File: src/rtl/my_pipelined_leftshifter_pkg.sv
// Shared defaults and shift-split constants for the pipelined left shifter.
package my_pipelined_leftshifter_pkg;

  // Default operand, shift-amount and tag widths.
  localparam int DEF_WIDTH   = 32;
  localparam int DEF_SHAMT_W = 5;
  localparam int DEF_TAG_W   = 5;

  // Number of low shift-amount bits resolved in the second stage (steps 4, 2, 1).
  localparam int LO_SHAMT_BITS = 3;

  // Shift distance controlled by shift-amount bit number bit_idx.
  function automatic int step_size(input int bit_idx);
    return 1 << bit_idx;
  endfunction

endpackage

File: src/rtl/my_pipelined_leftshifter_stage.sv
// One power-of-two step of the left barrel shifter: shift by SHIFT or pass through.
module my_leftshift_stage
  import my_pipelined_leftshifter_pkg::*;
#(
  parameter int WIDTH = DEF_WIDTH,
  parameter int SHIFT = 1
) (
  input  logic [WIDTH-1:0] data_input,
  input  logic             control_bit,
  output logic [WIDTH-1:0] data_output
);

  // Vacated low bits are zero-filled; bits shifted past the MSB are dropped.
  assign data_output = control_bit ? {data_input[WIDTH-1-SHIFT:0], {SHIFT{1'b0}}}
                                   : data_input;

endmodule

File: src/rtl/my_pipelined_leftshifter.sv
// Two-stage pipelined logical left shifter with valid/ready handshakes,
// flush and a sideband tag. Stage 1 resolves the large steps (16, 8), stage 2
// the small steps (4, 2, 1).
module my_pipelined_leftshifter
  import my_pipelined_leftshifter_pkg::*;
#(
  parameter int WIDTH   = DEF_WIDTH,
  parameter int SHAMT_W = DEF_SHAMT_W,
  parameter int TAG_W   = DEF_TAG_W
) (
  input  logic               clock,
  input  logic               reset,
  input  logic               flush,
  input  logic               in_valid,
  output logic               in_ready,
  input  logic [WIDTH-1:0]   in_data,
  input  logic [SHAMT_W-1:0] in_shamt,
  input  logic [TAG_W-1:0]   in_tag,
  output logic               out_valid,
  input  logic               out_ready,
  output logic [WIDTH-1:0]   out_data,
  output logic [TAG_W-1:0]   out_tag
);

  localparam int HI_BITS = SHAMT_W - LO_SHAMT_BITS;

  // Stage registers.
  logic                     r_s1_valid;
  logic [WIDTH-1:0]         r_s1_data;
  logic [LO_SHAMT_BITS-1:0] r_s1_shamt;
  logic [TAG_W-1:0]         r_s1_tag;
  logic                     r_s2_valid;
  logic [WIDTH-1:0]         r_out_data;
  logic [TAG_W-1:0]         r_out_tag;

  // Handshake and datapath wires.
  logic                              w_s1_ready;
  logic                              w_s2_ready;
  logic                              w_in_fire;
  logic                              w_advance;
  logic [HI_BITS:0][WIDTH-1:0]       w_s1_chain;
  logic [LO_SHAMT_BITS:0][WIDTH-1:0] w_s2_chain;

  // Ready flows backwards combinationally so a full pipeline still moves every cycle.
  assign w_s2_ready = !r_s2_valid | out_ready;
  assign w_s1_ready = !r_s1_valid | w_s2_ready;
  assign in_ready   = w_s1_ready & !flush;
  assign w_in_fire  = in_valid & in_ready;
  assign w_advance  = r_s1_valid & w_s2_ready & !flush;

  // Large steps, MSB of the shift amount first, feeding the stage-1 register.
  assign w_s1_chain[0] = in_data;
  generate
    for (genvar gi = 0; gi < HI_BITS; gi++) begin : g_s1_step
      my_leftshift_stage #(
        .WIDTH(WIDTH),
        .SHIFT(step_size(SHAMT_W - 1 - gi))
      ) u_step (
        .data_input (w_s1_chain[gi]),
        .control_bit(in_shamt[SHAMT_W-1-gi]),
        .data_output(w_s1_chain[gi+1])
      );
    end
  endgenerate

  // Small steps driven by the registered low shift-amount bits.
  assign w_s2_chain[0] = r_s1_data;
  generate
    for (genvar gi = 0; gi < LO_SHAMT_BITS; gi++) begin : g_s2_step
      my_leftshift_stage #(
        .WIDTH(WIDTH),
        .SHIFT(step_size(LO_SHAMT_BITS - 1 - gi))
      ) u_step (
        .data_input (w_s2_chain[gi]),
        .control_bit(r_s1_shamt[LO_SHAMT_BITS-1-gi]),
        .data_output(w_s2_chain[gi+1])
      );
    end
  endgenerate

  // Valid bits: flush empties both stages and wins over every other event.
  always_ff @(posedge clock or posedge reset) begin
    if (reset) begin
      r_s1_valid <= 1'b0;
      r_s2_valid <= 1'b0;
    end else if (flush) begin
      r_s1_valid <= 1'b0;
      r_s2_valid <= 1'b0;
    end else begin
      r_s1_valid <= w_in_fire | (r_s1_valid & !w_s2_ready);
      r_s2_valid <= (r_s1_valid & w_s2_ready) | (r_s2_valid & !out_ready);
    end
  end

  // Stage data loads only on a transfer, so stalled contents hold stable.
  always_ff @(posedge clock or posedge reset) begin
    if (reset) begin
      r_s1_data  <= '0;
      r_s1_shamt <= '0;
      r_s1_tag   <= '0;
      r_out_data <= '0;
      r_out_tag  <= '0;
    end else begin
      if (w_in_fire) begin
        r_s1_data  <= w_s1_chain[HI_BITS];
        r_s1_shamt <= in_shamt[LO_SHAMT_BITS-1:0];
        r_s1_tag   <= in_tag;
      end
      if (w_advance) begin
        r_out_data <= w_s2_chain[LO_SHAMT_BITS];
        r_out_tag  <= r_s1_tag;
      end
    end
  end

  assign out_valid = r_s2_valid;
  assign out_data  = r_out_data;
  assign out_tag   = r_out_tag;

endmodule

File: config.mk
export PLATFORM = asap7
export DESIGN_NAME = my_pipelined_leftshifter
export DESIGN_NICKNAME = d
export VERILOG_FILES = /design/src/rtl/my_pipelined_leftshifter_pkg.sv /design/src/rtl/my_pipelined_leftshifter_stage.sv /design/src/rtl/my_pipelined_leftshifter.sv
export SDC_FILE = /design/constraint.sdc
export NUM_CORES = 1
export LEC_CHECK = 0
export ABC_AREA = 0
export CAP_MARGIN = 20
export CORE_AREA = 1 1 16.5 16.7
export CORNER = BC
export DETAILED_ROUTE_END_ITERATION = 10
export DIE_AREA = 0 0 17.5 17.7
export DONT_BUFFER_PORTS = 1
export GPL_ROUTABILITY_DRIVEN = 0
export PLACE_DENSITY_LB_ADDON = 0.12
export SLEW_MARGIN = 20
export SYNTH_ARGS = -nofsm -noshare
export SYNTH_HDL_FRONTEND = slang
export SYNTH_SLANG_ARGS = --single-unit
export TNS_END_PERCENT = 1
File: constraint.sdc
# times in ps, capacitances in fF
create_clock -name clock -period 550 [get_ports clock]
set_clock_uncertainty 5 [all_clocks]
set_input_delay 110 -clock clock [delete_from_list [all_inputs] [get_ports clock]]
set_output_delay 110 -clock clock [all_outputs]
set_load 2 [all_outputs]
==> results.cfg, run 1 <==
[power]
p_int_w = 0.000421
pwr-share-seq_pct = 41.4
power_frac_clock_pct = 23.7
swShare_pct = 35.8
power.density_nw_per_um2 = 8630
p_switching_w = 0.000235
peakVddDrop_mv = 2.07
p_comb_share_pct = 34.9
p_leak_nw = 33.7

[synthesis]
ys.flop_type = DFFASRHQNx1
ys_seq_area_share_pct = 42.5
ys_warn_count = 1
synth_area_per_cell_um2 = 0.138
yosysTopAreaCell = DFFASRHQNx1
synth_cells = 511
synth.ff_latch_count = 79
synth_area_um2 = 70.4
ys_types = 30
synthTopCellsByArea = DFFASRHQNx1 (43%), AO21x1 (6.7%), NAND2x1 (6.5%)
synth.top_cell.area_share_pct = 42.5
async_flop_share_pct = 100
synth_commonest_cells = INVx1 (85), DFFASRHQNx1 (79), AO21x1 (54), NAND2x1 (52), OA21x2 (41)
yosysMostFrequentCell = INVx1

[setup_path]
worstRegToRegCells = 4
r2r_slack_ps = 231
crit_arrival_ps = 358
required_ps = 589
path_class = reg -> reg
worstReg2RegStart = r_s1_shamt[2]
endpoint = out_data[24]
worstSetupEndpointType = flip-flop
startpoint = r_s1_shamt[2]
r2r-end = out_data[24]
cp_max_fo = 34
start_kind = flip-flop

[layout]
regArea_um2 = 29.9
diodes = 0
area_growth_pct = 7.93
multi_input_area_um2 = 32.8
final_nets = 612
postLayoutCoreUtil_pct = 32.0
layoutNonFillerInstCount = 684
drive_above_1_share_pct = 27.9
final.fill_count = 1179

[cts]
cts_buffers = 9
clkTransAtPathRegs_ps = 20
clock_sinks = 79
cts_resized = 0
root_buffer = BUFx4
cts_buffer_depth = 2
h-tree-depth = 3
clock_latency_ps = 49
cts_hold_buffers = 0
postCtsSetupBuffers = 0
cts_tree = built

[outcome]
outcome = finished clean

[detailed_routing]
post-route-drc-count = 0
vias_per_cell = 7.14
drt_iter0_markers = 144
num_vias = 4886
wl_um = 1700
first_pass_iters = 4
routedWlPerCell_um = 2.48
antenna_left = 0

[sta]
setup_viol = 0
finalCritPeriodShare_pct = 58.0
worst_pin_slew_ps = 215
drv_slew = 0
hold_violations = 0
max_freq_mhz = 3140
period_needed_ps = 319
setup_tns_ps = 0
rsz0062_at_grt = false
maxSlewHeadroom_pct = 32.9

[grt]
grt_pass1_wl_um = 2530
grt-ovfl-total = 0
track_usage_pct = 6.61
first_global_vias = 4338
grt_max_degree = 46

[floorplanning]
core-area_um2 = 238
ioPinCount = 86
die_y_um = 17.7
dieArea_um2 = 310
die_w_um = 17.5
placementRows = 57
start_util_pct = 29.6

[hold_path]
hp-class = reg -> reg

[placement]
place_hpwl_um = 1280
io_buffers = 0
dp.cells = 666

[run]
maxCapViolCount = 0
[worst min-delay path by stage]
| stage | from | endpoint | slack, ps | cells past startpoint |
|---|---|---|---|---|
| 2_1_floorplan | r_s1_data[12] | r_s1_data[12] | 34 | 1 |
| 3_3_place_gp | r_s1_data[13] | r_s1_data[13] | 39 | 1 |
| 3_5_place_dp | r_s1_data[11] | r_s1_data[11] | 39 | 1 |
| 4_1_cts | r_s1_data[11] | r_s1_data[11] | 39 | 1 |
| 5_1_grt | r_s1_data[13] | r_s1_data[13] | 41 | 1 |
| 6_report | r_s1_data[11] | r_s1_data[11] | 39 | 1 |
[cell families (layout without fill, tap and decap cells)]
logic type | count (synthesis) | in the layout | share of synthesized area (%)
AOI/OAI and AO/OA | 194 | 194 | 32.4
buffers and inverters | 127 | 108 | 10.9
and+or+nand+nor | 110 | 110 | 14.2
DFF | 79 | 79 | 42.5
other | 1 | 79 | 0.0621
[area by class of cell]
type / instances / share of cell area (%)
well taps: 114 / 4.37
clock inverters: 5 / 0.614
tie cells: 79 / 4.55
multi-input cells: 304 / 43.1
inverters: 86 / 4.99
clock buffers: 11 / 1.82
repair buffers: 6 / 1.11
flip-flops and latches: 79 / 39.4
[critical path, cell delays in order (launching register included)]
cell and delay [ps]:
DFFASRHQNx1 103, INVx1 88, OA211x2 62, AO21x1 21, OA222x2 25
[sequential cells by signal, indices dropped and copies added, names as in the netlist]
| register | count |
|---|---|
| r_s1_data | 32 |
| out_valid | 1 |
| out_data | 32 |
| out_tag | 5 |
| r_s1_shamt | 3 |
| r_s1_valid | 1 |
| r_s1_tag | 5 |
[placed cells by master, fill, tap and decap left out, types with 11 or more instances in the layout]
cell,count
AND2x2,20
AO21x1,54
DFFASRHQNx1,79
INVx1,84
NAND2x1,52
OA211x2,39
OA21x2,41
OA222x2,26
OR3x1,11
TIEHIx1,79
[power by group through the flow]
stage                     Clock, W  Combinational, W  Sequential, W
after floorplan                  0          0.000218       0.000271
after global placement           0          0.000225       0.000282
after detailed placement         0          0.000225       0.000282
after CTS                 0.000158          0.000226       0.000276
after global routing      0.000165          0.000243       0.000274
final                     0.000155          0.000229       0.000271
[per-stage QoR]
step	hold slack [ps]	area [µm²]	total power [W]	worst slack [ps]
2_1_floorplan	34.5	73.8	0.000489	292
3_3_place_gp	38.8	73.7	0.000507	225
3_5_place_dp	38.9	73.7	0.000507	224
4_1_cts	38.9	75.6	0.000660	232
5_1_grt	41.2	76.0	0.000682	212
6_report	39.1	76.0	0.000656	231
[routing by layer]
| layer | wire length (µm) | GRT usage [%] |
|---|---|---|
| M2 | 762 | 17.1 |
| M7 | 0 | 0 |
| M5 | 64 | 2.36 |
| M6 | 0 | 0 |
| M3 | 709 | 11.1 |
| M4 | 160 | 2.28 |
(Power assumes the default switching activity.)
==> run 2, diff against run 1 <==
ABC_AREA = 1   (was 0)
CORE_AREA = 1 1 17.6 17.8   (was 1 1 16.5 16.7)
DIE_AREA = 0 0 18.6 18.8   (was 0 0 17.5 17.7)
clock period = 310 ps   (was 550 ps; I/O delays follow)
==> results.cfg, run 2 <==
[outcome]
outcome = finished clean

[setup_path]
cp_max_fo = 21
crit_family = flip-flops
worstSetupEndpointType = output pin
path_cells = NOR2x1 > AOI21x1 > BUFx3
worst-path-buf-inv = 1
cpMaxStageDelayCell = DFFASRHQNx1
r2r_slack_ps = 94
required_ps = 243
cp_slowest_stage_delay_ps = 52
crit_arrival_ps = 173
start_kind = flip-flop
path_class = reg -> out

[cts]
cts_buffer_depth = 2
clock_latency_ps = 49
cts_hold_buffers = 1
clkTransAtPathRegs_ps = 21
h-tree-depth = 3
cts_tree = built
postCtsSetupBuffers = 0
root_buffer = BUFx4
cts_resized = 0
cts_buffers = 9
clock_sinks = 79

[power]
p_total_w = 0.00122
p_leak_nw = 41.1
peakVddDrop_mv = 3.70
power.density_nw_per_um2 = 13900

[grt]
grt-ovfl-total = 0
track_usage_pct = 6.36
grt_max_degree = 50
first_global_vias = 5045
grt_pass1_wl_um = 2780

[layout]
area_growth_pct = 8.25
layout_commonest_cell = NAND2x1
final_nets = 748
diodes = 0
drive_above_1_share_pct = 11.2
final_cell_mix = NAND2x1 (139), AOI21x1 (108), DFFASRHQNx1 (79), TIEHIx1 (79), AO21x1 (55)
final_area_um2 = 88.0
final.fill_count = 1346

[synthesis]
yosysTopAreaCell = DFFASRHQNx1
ys_warn_count = 1
synth_area_per_cell_um2 = 0.127
async_flop_share_pct = 100
synth_cells = 641
ys.flop_type = DFFASRHQNx1
yosysMostFrequentCell = NAND2x1
synth.ff_latch_count = 79
synth.top_cell.area_share_pct = 36.8
synthTopCellsByArea = DFFASRHQNx1 (37%), AOI21x1 (15%), NAND2x1 (15%)
ys_types = 20
synth_area_um2 = 81.3
ys_seq_area_share_pct = 36.8
synth_commonest_cells = NAND2x1 (139), AOI21x1 (108), DFFASRHQNx1 (79), AO21x1 (55), INVx1 (52)

[sta]
max_freq_mhz = 4170
finalCritPeriodShare_pct = 77.3
hold_violations = 0
period_needed_ps = 240
whs_ps = 4.91
setup_viol = 0
setup_tns_ps = 0
rsz0062_at_grt = false
maxSlewHeadroom_pct = 55.9
worst_pin_slew_ps = 141
drv_slew = 0

[detailed_routing]
vias_per_cell = 6.51
post-route-drc-count = 0
routedWlPerCell_um = 2.17
num_vias = 5390
first_pass_iters = 4
wl_m3_um = 784
wl_m4_um = 154
route.layer.m2.wl_um = 802
drt_iter0_markers = 69
wl_um = 1800
antenna_left = 0

[floorplanning]
die_w_um = 18.6
start_util_pct = 29.9
die_y_um = 18.8
ioPinCount = 86
core-area_um2 = 272
dieArea_um2 = 350
placementRows = 61

[placement]
io_buffers = 0
place_area_um2 = 86.1
place_hpwl_um = 1390

[hold_path]
hp-class = in -> reg

[run]
maxCapViolCount = 0
-- run 2: changes by cell type after synthesis, sizes merged, moves of 13 or more --
cell	before	now
INV	86	55
AND2	20	41
NOR2	5	43
OA222	26	0
NAND2	52	140
OA21	41	1
OR3	13	0
AOI21	8	108
OAI21	8	48
AND3	10	25
OA211	39	0
-- run 2: stage by stage --
| stage | std cells | util, % | setup WS (ps) |
|---|---|---|---|
| 6_report | 828 | 32.3 | 70.3 |
| 5_1_grt | 828 | 32.3 | 61.3 |
| 4_1_cts | 828 | 32.3 | 65.9 |
| 3_5_place_dp | 811 | 31.6 | 90.7 |
| 3_3_place_gp | 811 | 31.6 | 91.7 |
| 2_1_floorplan | 719 | - | 100 |
-- run 2: kinds of logic after synthesis --
group           Yosys count  share of synthesized area, %
other cells               1                        0.0538
simple gates            250                          27.2
compound gates          213                          28.6
flops                    79                          36.8
buf+inv                  98                          7.30
-- run 2: where the power goes --
part           total [W]  internal [W]  switching [W]
logic           0.000518      0.000182       0.000336
clock network   0.000243     0.0000866       0.000157
registers       0.000460      0.000414      0.0000460
-- run 2: final timing paths --
kind | from | end | cells after the start
max | out_valid | in_ready | 3
min | in_tag[1] | r_s1_tag[1] | 2
max reg2reg | r_s1_shamt[2] | out_data[30] | 6
min reg2reg | r_s1_tag[1] | r_s1_tag[1] | 1
max in group asynchronous | reset | r_s1_data[23] | 3
min in group asynchronous | reset | out_data[17] | 2
-- run 2: routing by layer --
layer / GRT usage, % / part of all wire [%]
M2: 16.1 / 45
M6: 0 / 0
M3: 11.3 / 44
M5: 1.53 / 3.2
M7: 0 / 0
M4: 2.57 / 8.6
-- run 2: cell type report --
class / instances / area, µm² / share of cell area (%)
Multi-Input combinational cell: 463 / 45.4 / 51.5
Timing Repair Buffer: 14 / 1.39 / 1.57
Clock inverter: 7 / 0.875 / 0.994
Tie cell: 79 / 3.46 / 3.93
Clock buffer: 9 / 0.919 / 1.04
Inverter: 55 / 2.49 / 2.83
Sequential cell: 79 / 29.9 / 34.0
Tap cell: 122 / 3.56 / 4.04
==> run 3, diff against run 2 <==
clock period = 210 ps   (was 310 ps; I/O delays follow)
==> results.cfg, run 3 (synthesized netlist as in run 2, its figures left out) <==
[outcome]
outcome = finished clean

[sta]
setup_tns_ps = 0
hold_violations = 0
drv_slew = 0
finalCritPeriodShare_pct = 96.0
finalWorstSetupSlack_ps = 8.34
worst_pin_slew_ps = 89.6
maxSlewHeadroom_pct = 72.0
period_needed_ps = 202
rsz0062_at_grt = false
max_freq_mhz = 4960
whs_ps = 1.37
setup_viol = 0

[cts]
cts_tree = built
root_buffer = BUFx4
clock_latency_ps = 50
clkTransAtPathRegs_ps = 23
cts_buffer_depth = 2
h-tree-depth = 3
clock_sinks = 79
cts_buffers = 9

[setup_path]
cpMaxStageDelayCell = DFFASRHQNx1
start_kind = flip-flop
crit_family = flip-flops
path_cells = NOR2x1 > AOI21x1 > BUFx6f
cp_slowest_stage_delay_ps = 48
worstSetupEndpointType = output pin
r2r_slack_ps = 10
crit_arrival_ps = 155
r2r-end = out_data[31]
path_class = reg -> out
required_ps = 163
cp_max_fo = 21
worstRegToRegCells = 6
worst-path-buf-inv = 1
worstReg2RegStart = out_valid

[layout]
drive_above_1_share_pct = 17.6
final_nets = 803
final.fill_count = 1400
area_growth_pct = 14.4
final_cell_mix = NAND2x1 (139), AOI21x1 (108), DFFASRHQNx1 (79), TIEHIx1 (79), AO21x1 (55)
layout_commonest_cell = NAND2x1
diodes = 0

[detailed_routing]
num_vias = 5667
vias_per_cell = 6.42
post-route-drc-count = 0
first_pass_iters = 3
routedWlPerCell_um = 2.06
drt_iter0_markers = 82
antenna_left = 0
wl_um = 1820

[run]
maxCapViolCount = 0

[floorplanning]
die_w_um = 18.6
placementRows = 61
dieArea_um2 = 350
ioPinCount = 86
die_y_um = 18.8
start_util_pct = 29.9
core-area_um2 = 272

[grt]
grt_pass1_wl_um = 2830
first_global_vias = 5144
grt_max_degree = 36
grt-ovfl-total = 0
track_usage_pct = 6.46

[hold_path]
min_from = in_data[26]
hold_depth = 4
hp-class = in -> reg
hold_end = r_s1_data[26]

[power]
pwr-share-seq_pct = 36.6
peakVddDrop_mv = 6.19
p_comb_share_pct = 43.2
p_total_w = 0.00186
power.density_nw_per_um2 = 20000
p_switching_w = 0.000823
power_frac_clock_pct = 20.2
p_leak_nw = 44.8
swShare_pct = 44.4
p_int_w = 0.00103

[placement]
place_hpwl_um = 1390
dpl_worst_slack_ps = 20.7
io_buffers = 0
-- run 3: repair_timing --
action,4_1_cts,5_1_grt
resized for setup,3,0
pin swaps,0,1
hold buffers,45,0
endpoints found under the hold margin,46,0
setup endpoints to repair,1,1
setup buffers,1,1
-- run 3: cell type report --
class                      instances  area [µm²]  share of cell area [%]
inverter                          55        2.49                    2.68
clock inverter                     7        1.15                    1.24
multi-input combinational        463        45.4                    48.8
sequential                        79        29.9                    32.2
tap                              122        3.56                    3.83
timing repair buffer              69        6.08                    6.54
clock buffer                       9       0.919                   0.988
tie                               79        3.46                    3.72
-- run 3: how the worst max path moves through the flow --
stage                        end  startpoint  depth (start not counted)  slack [ps]
floorplan            out_data[0]       reset                          1          20
global placement    out_data[15]  r_s1_valid                          6          22
detailed placement   out_data[4]  r_s1_valid                          6          21
CTS                     in_ready   out_valid                          3         0.1
global route            in_ready   out_valid                          3         0.6
finish                  in_ready   out_valid                          3           8
-- run 3: power by group through the flow --
stage               sequential (W)  clock, W  combinational (W)
finish                    0.000680  0.000375           0.000802
global route              0.000687  0.000396           0.000853
CTS                       0.000681  0.000379           0.000812
detailed placement        0.000697         0           0.000779
global placement          0.000696         0           0.000776
floorplan                 0.000686         0           0.000713
-- run 3: tightest hold or removal path, cell delays in order --
cell     delay (ps)
NAND2x1           7
AOI21x1           7
AOI21x1           7
OAI21x1           7
-- run 3: routing by layer --
metal	routed length [µm]	GRT usage, %
M2	825	16.7
M5	55	1.78
M6	0	0
M3	795	11.3
M7	0	0
M4	141	2.25
-- run 3: through the flow --
stage	instances	utilization (%)	area, µm²
after global placement	820	32.1	87.4
after detailed placement	820	32.1	87.4
after global routing	883	34.2	93.0
after floorplan	719	-	84.7
after CTS	882	34.1	92.9
final	883	34.2	93.0
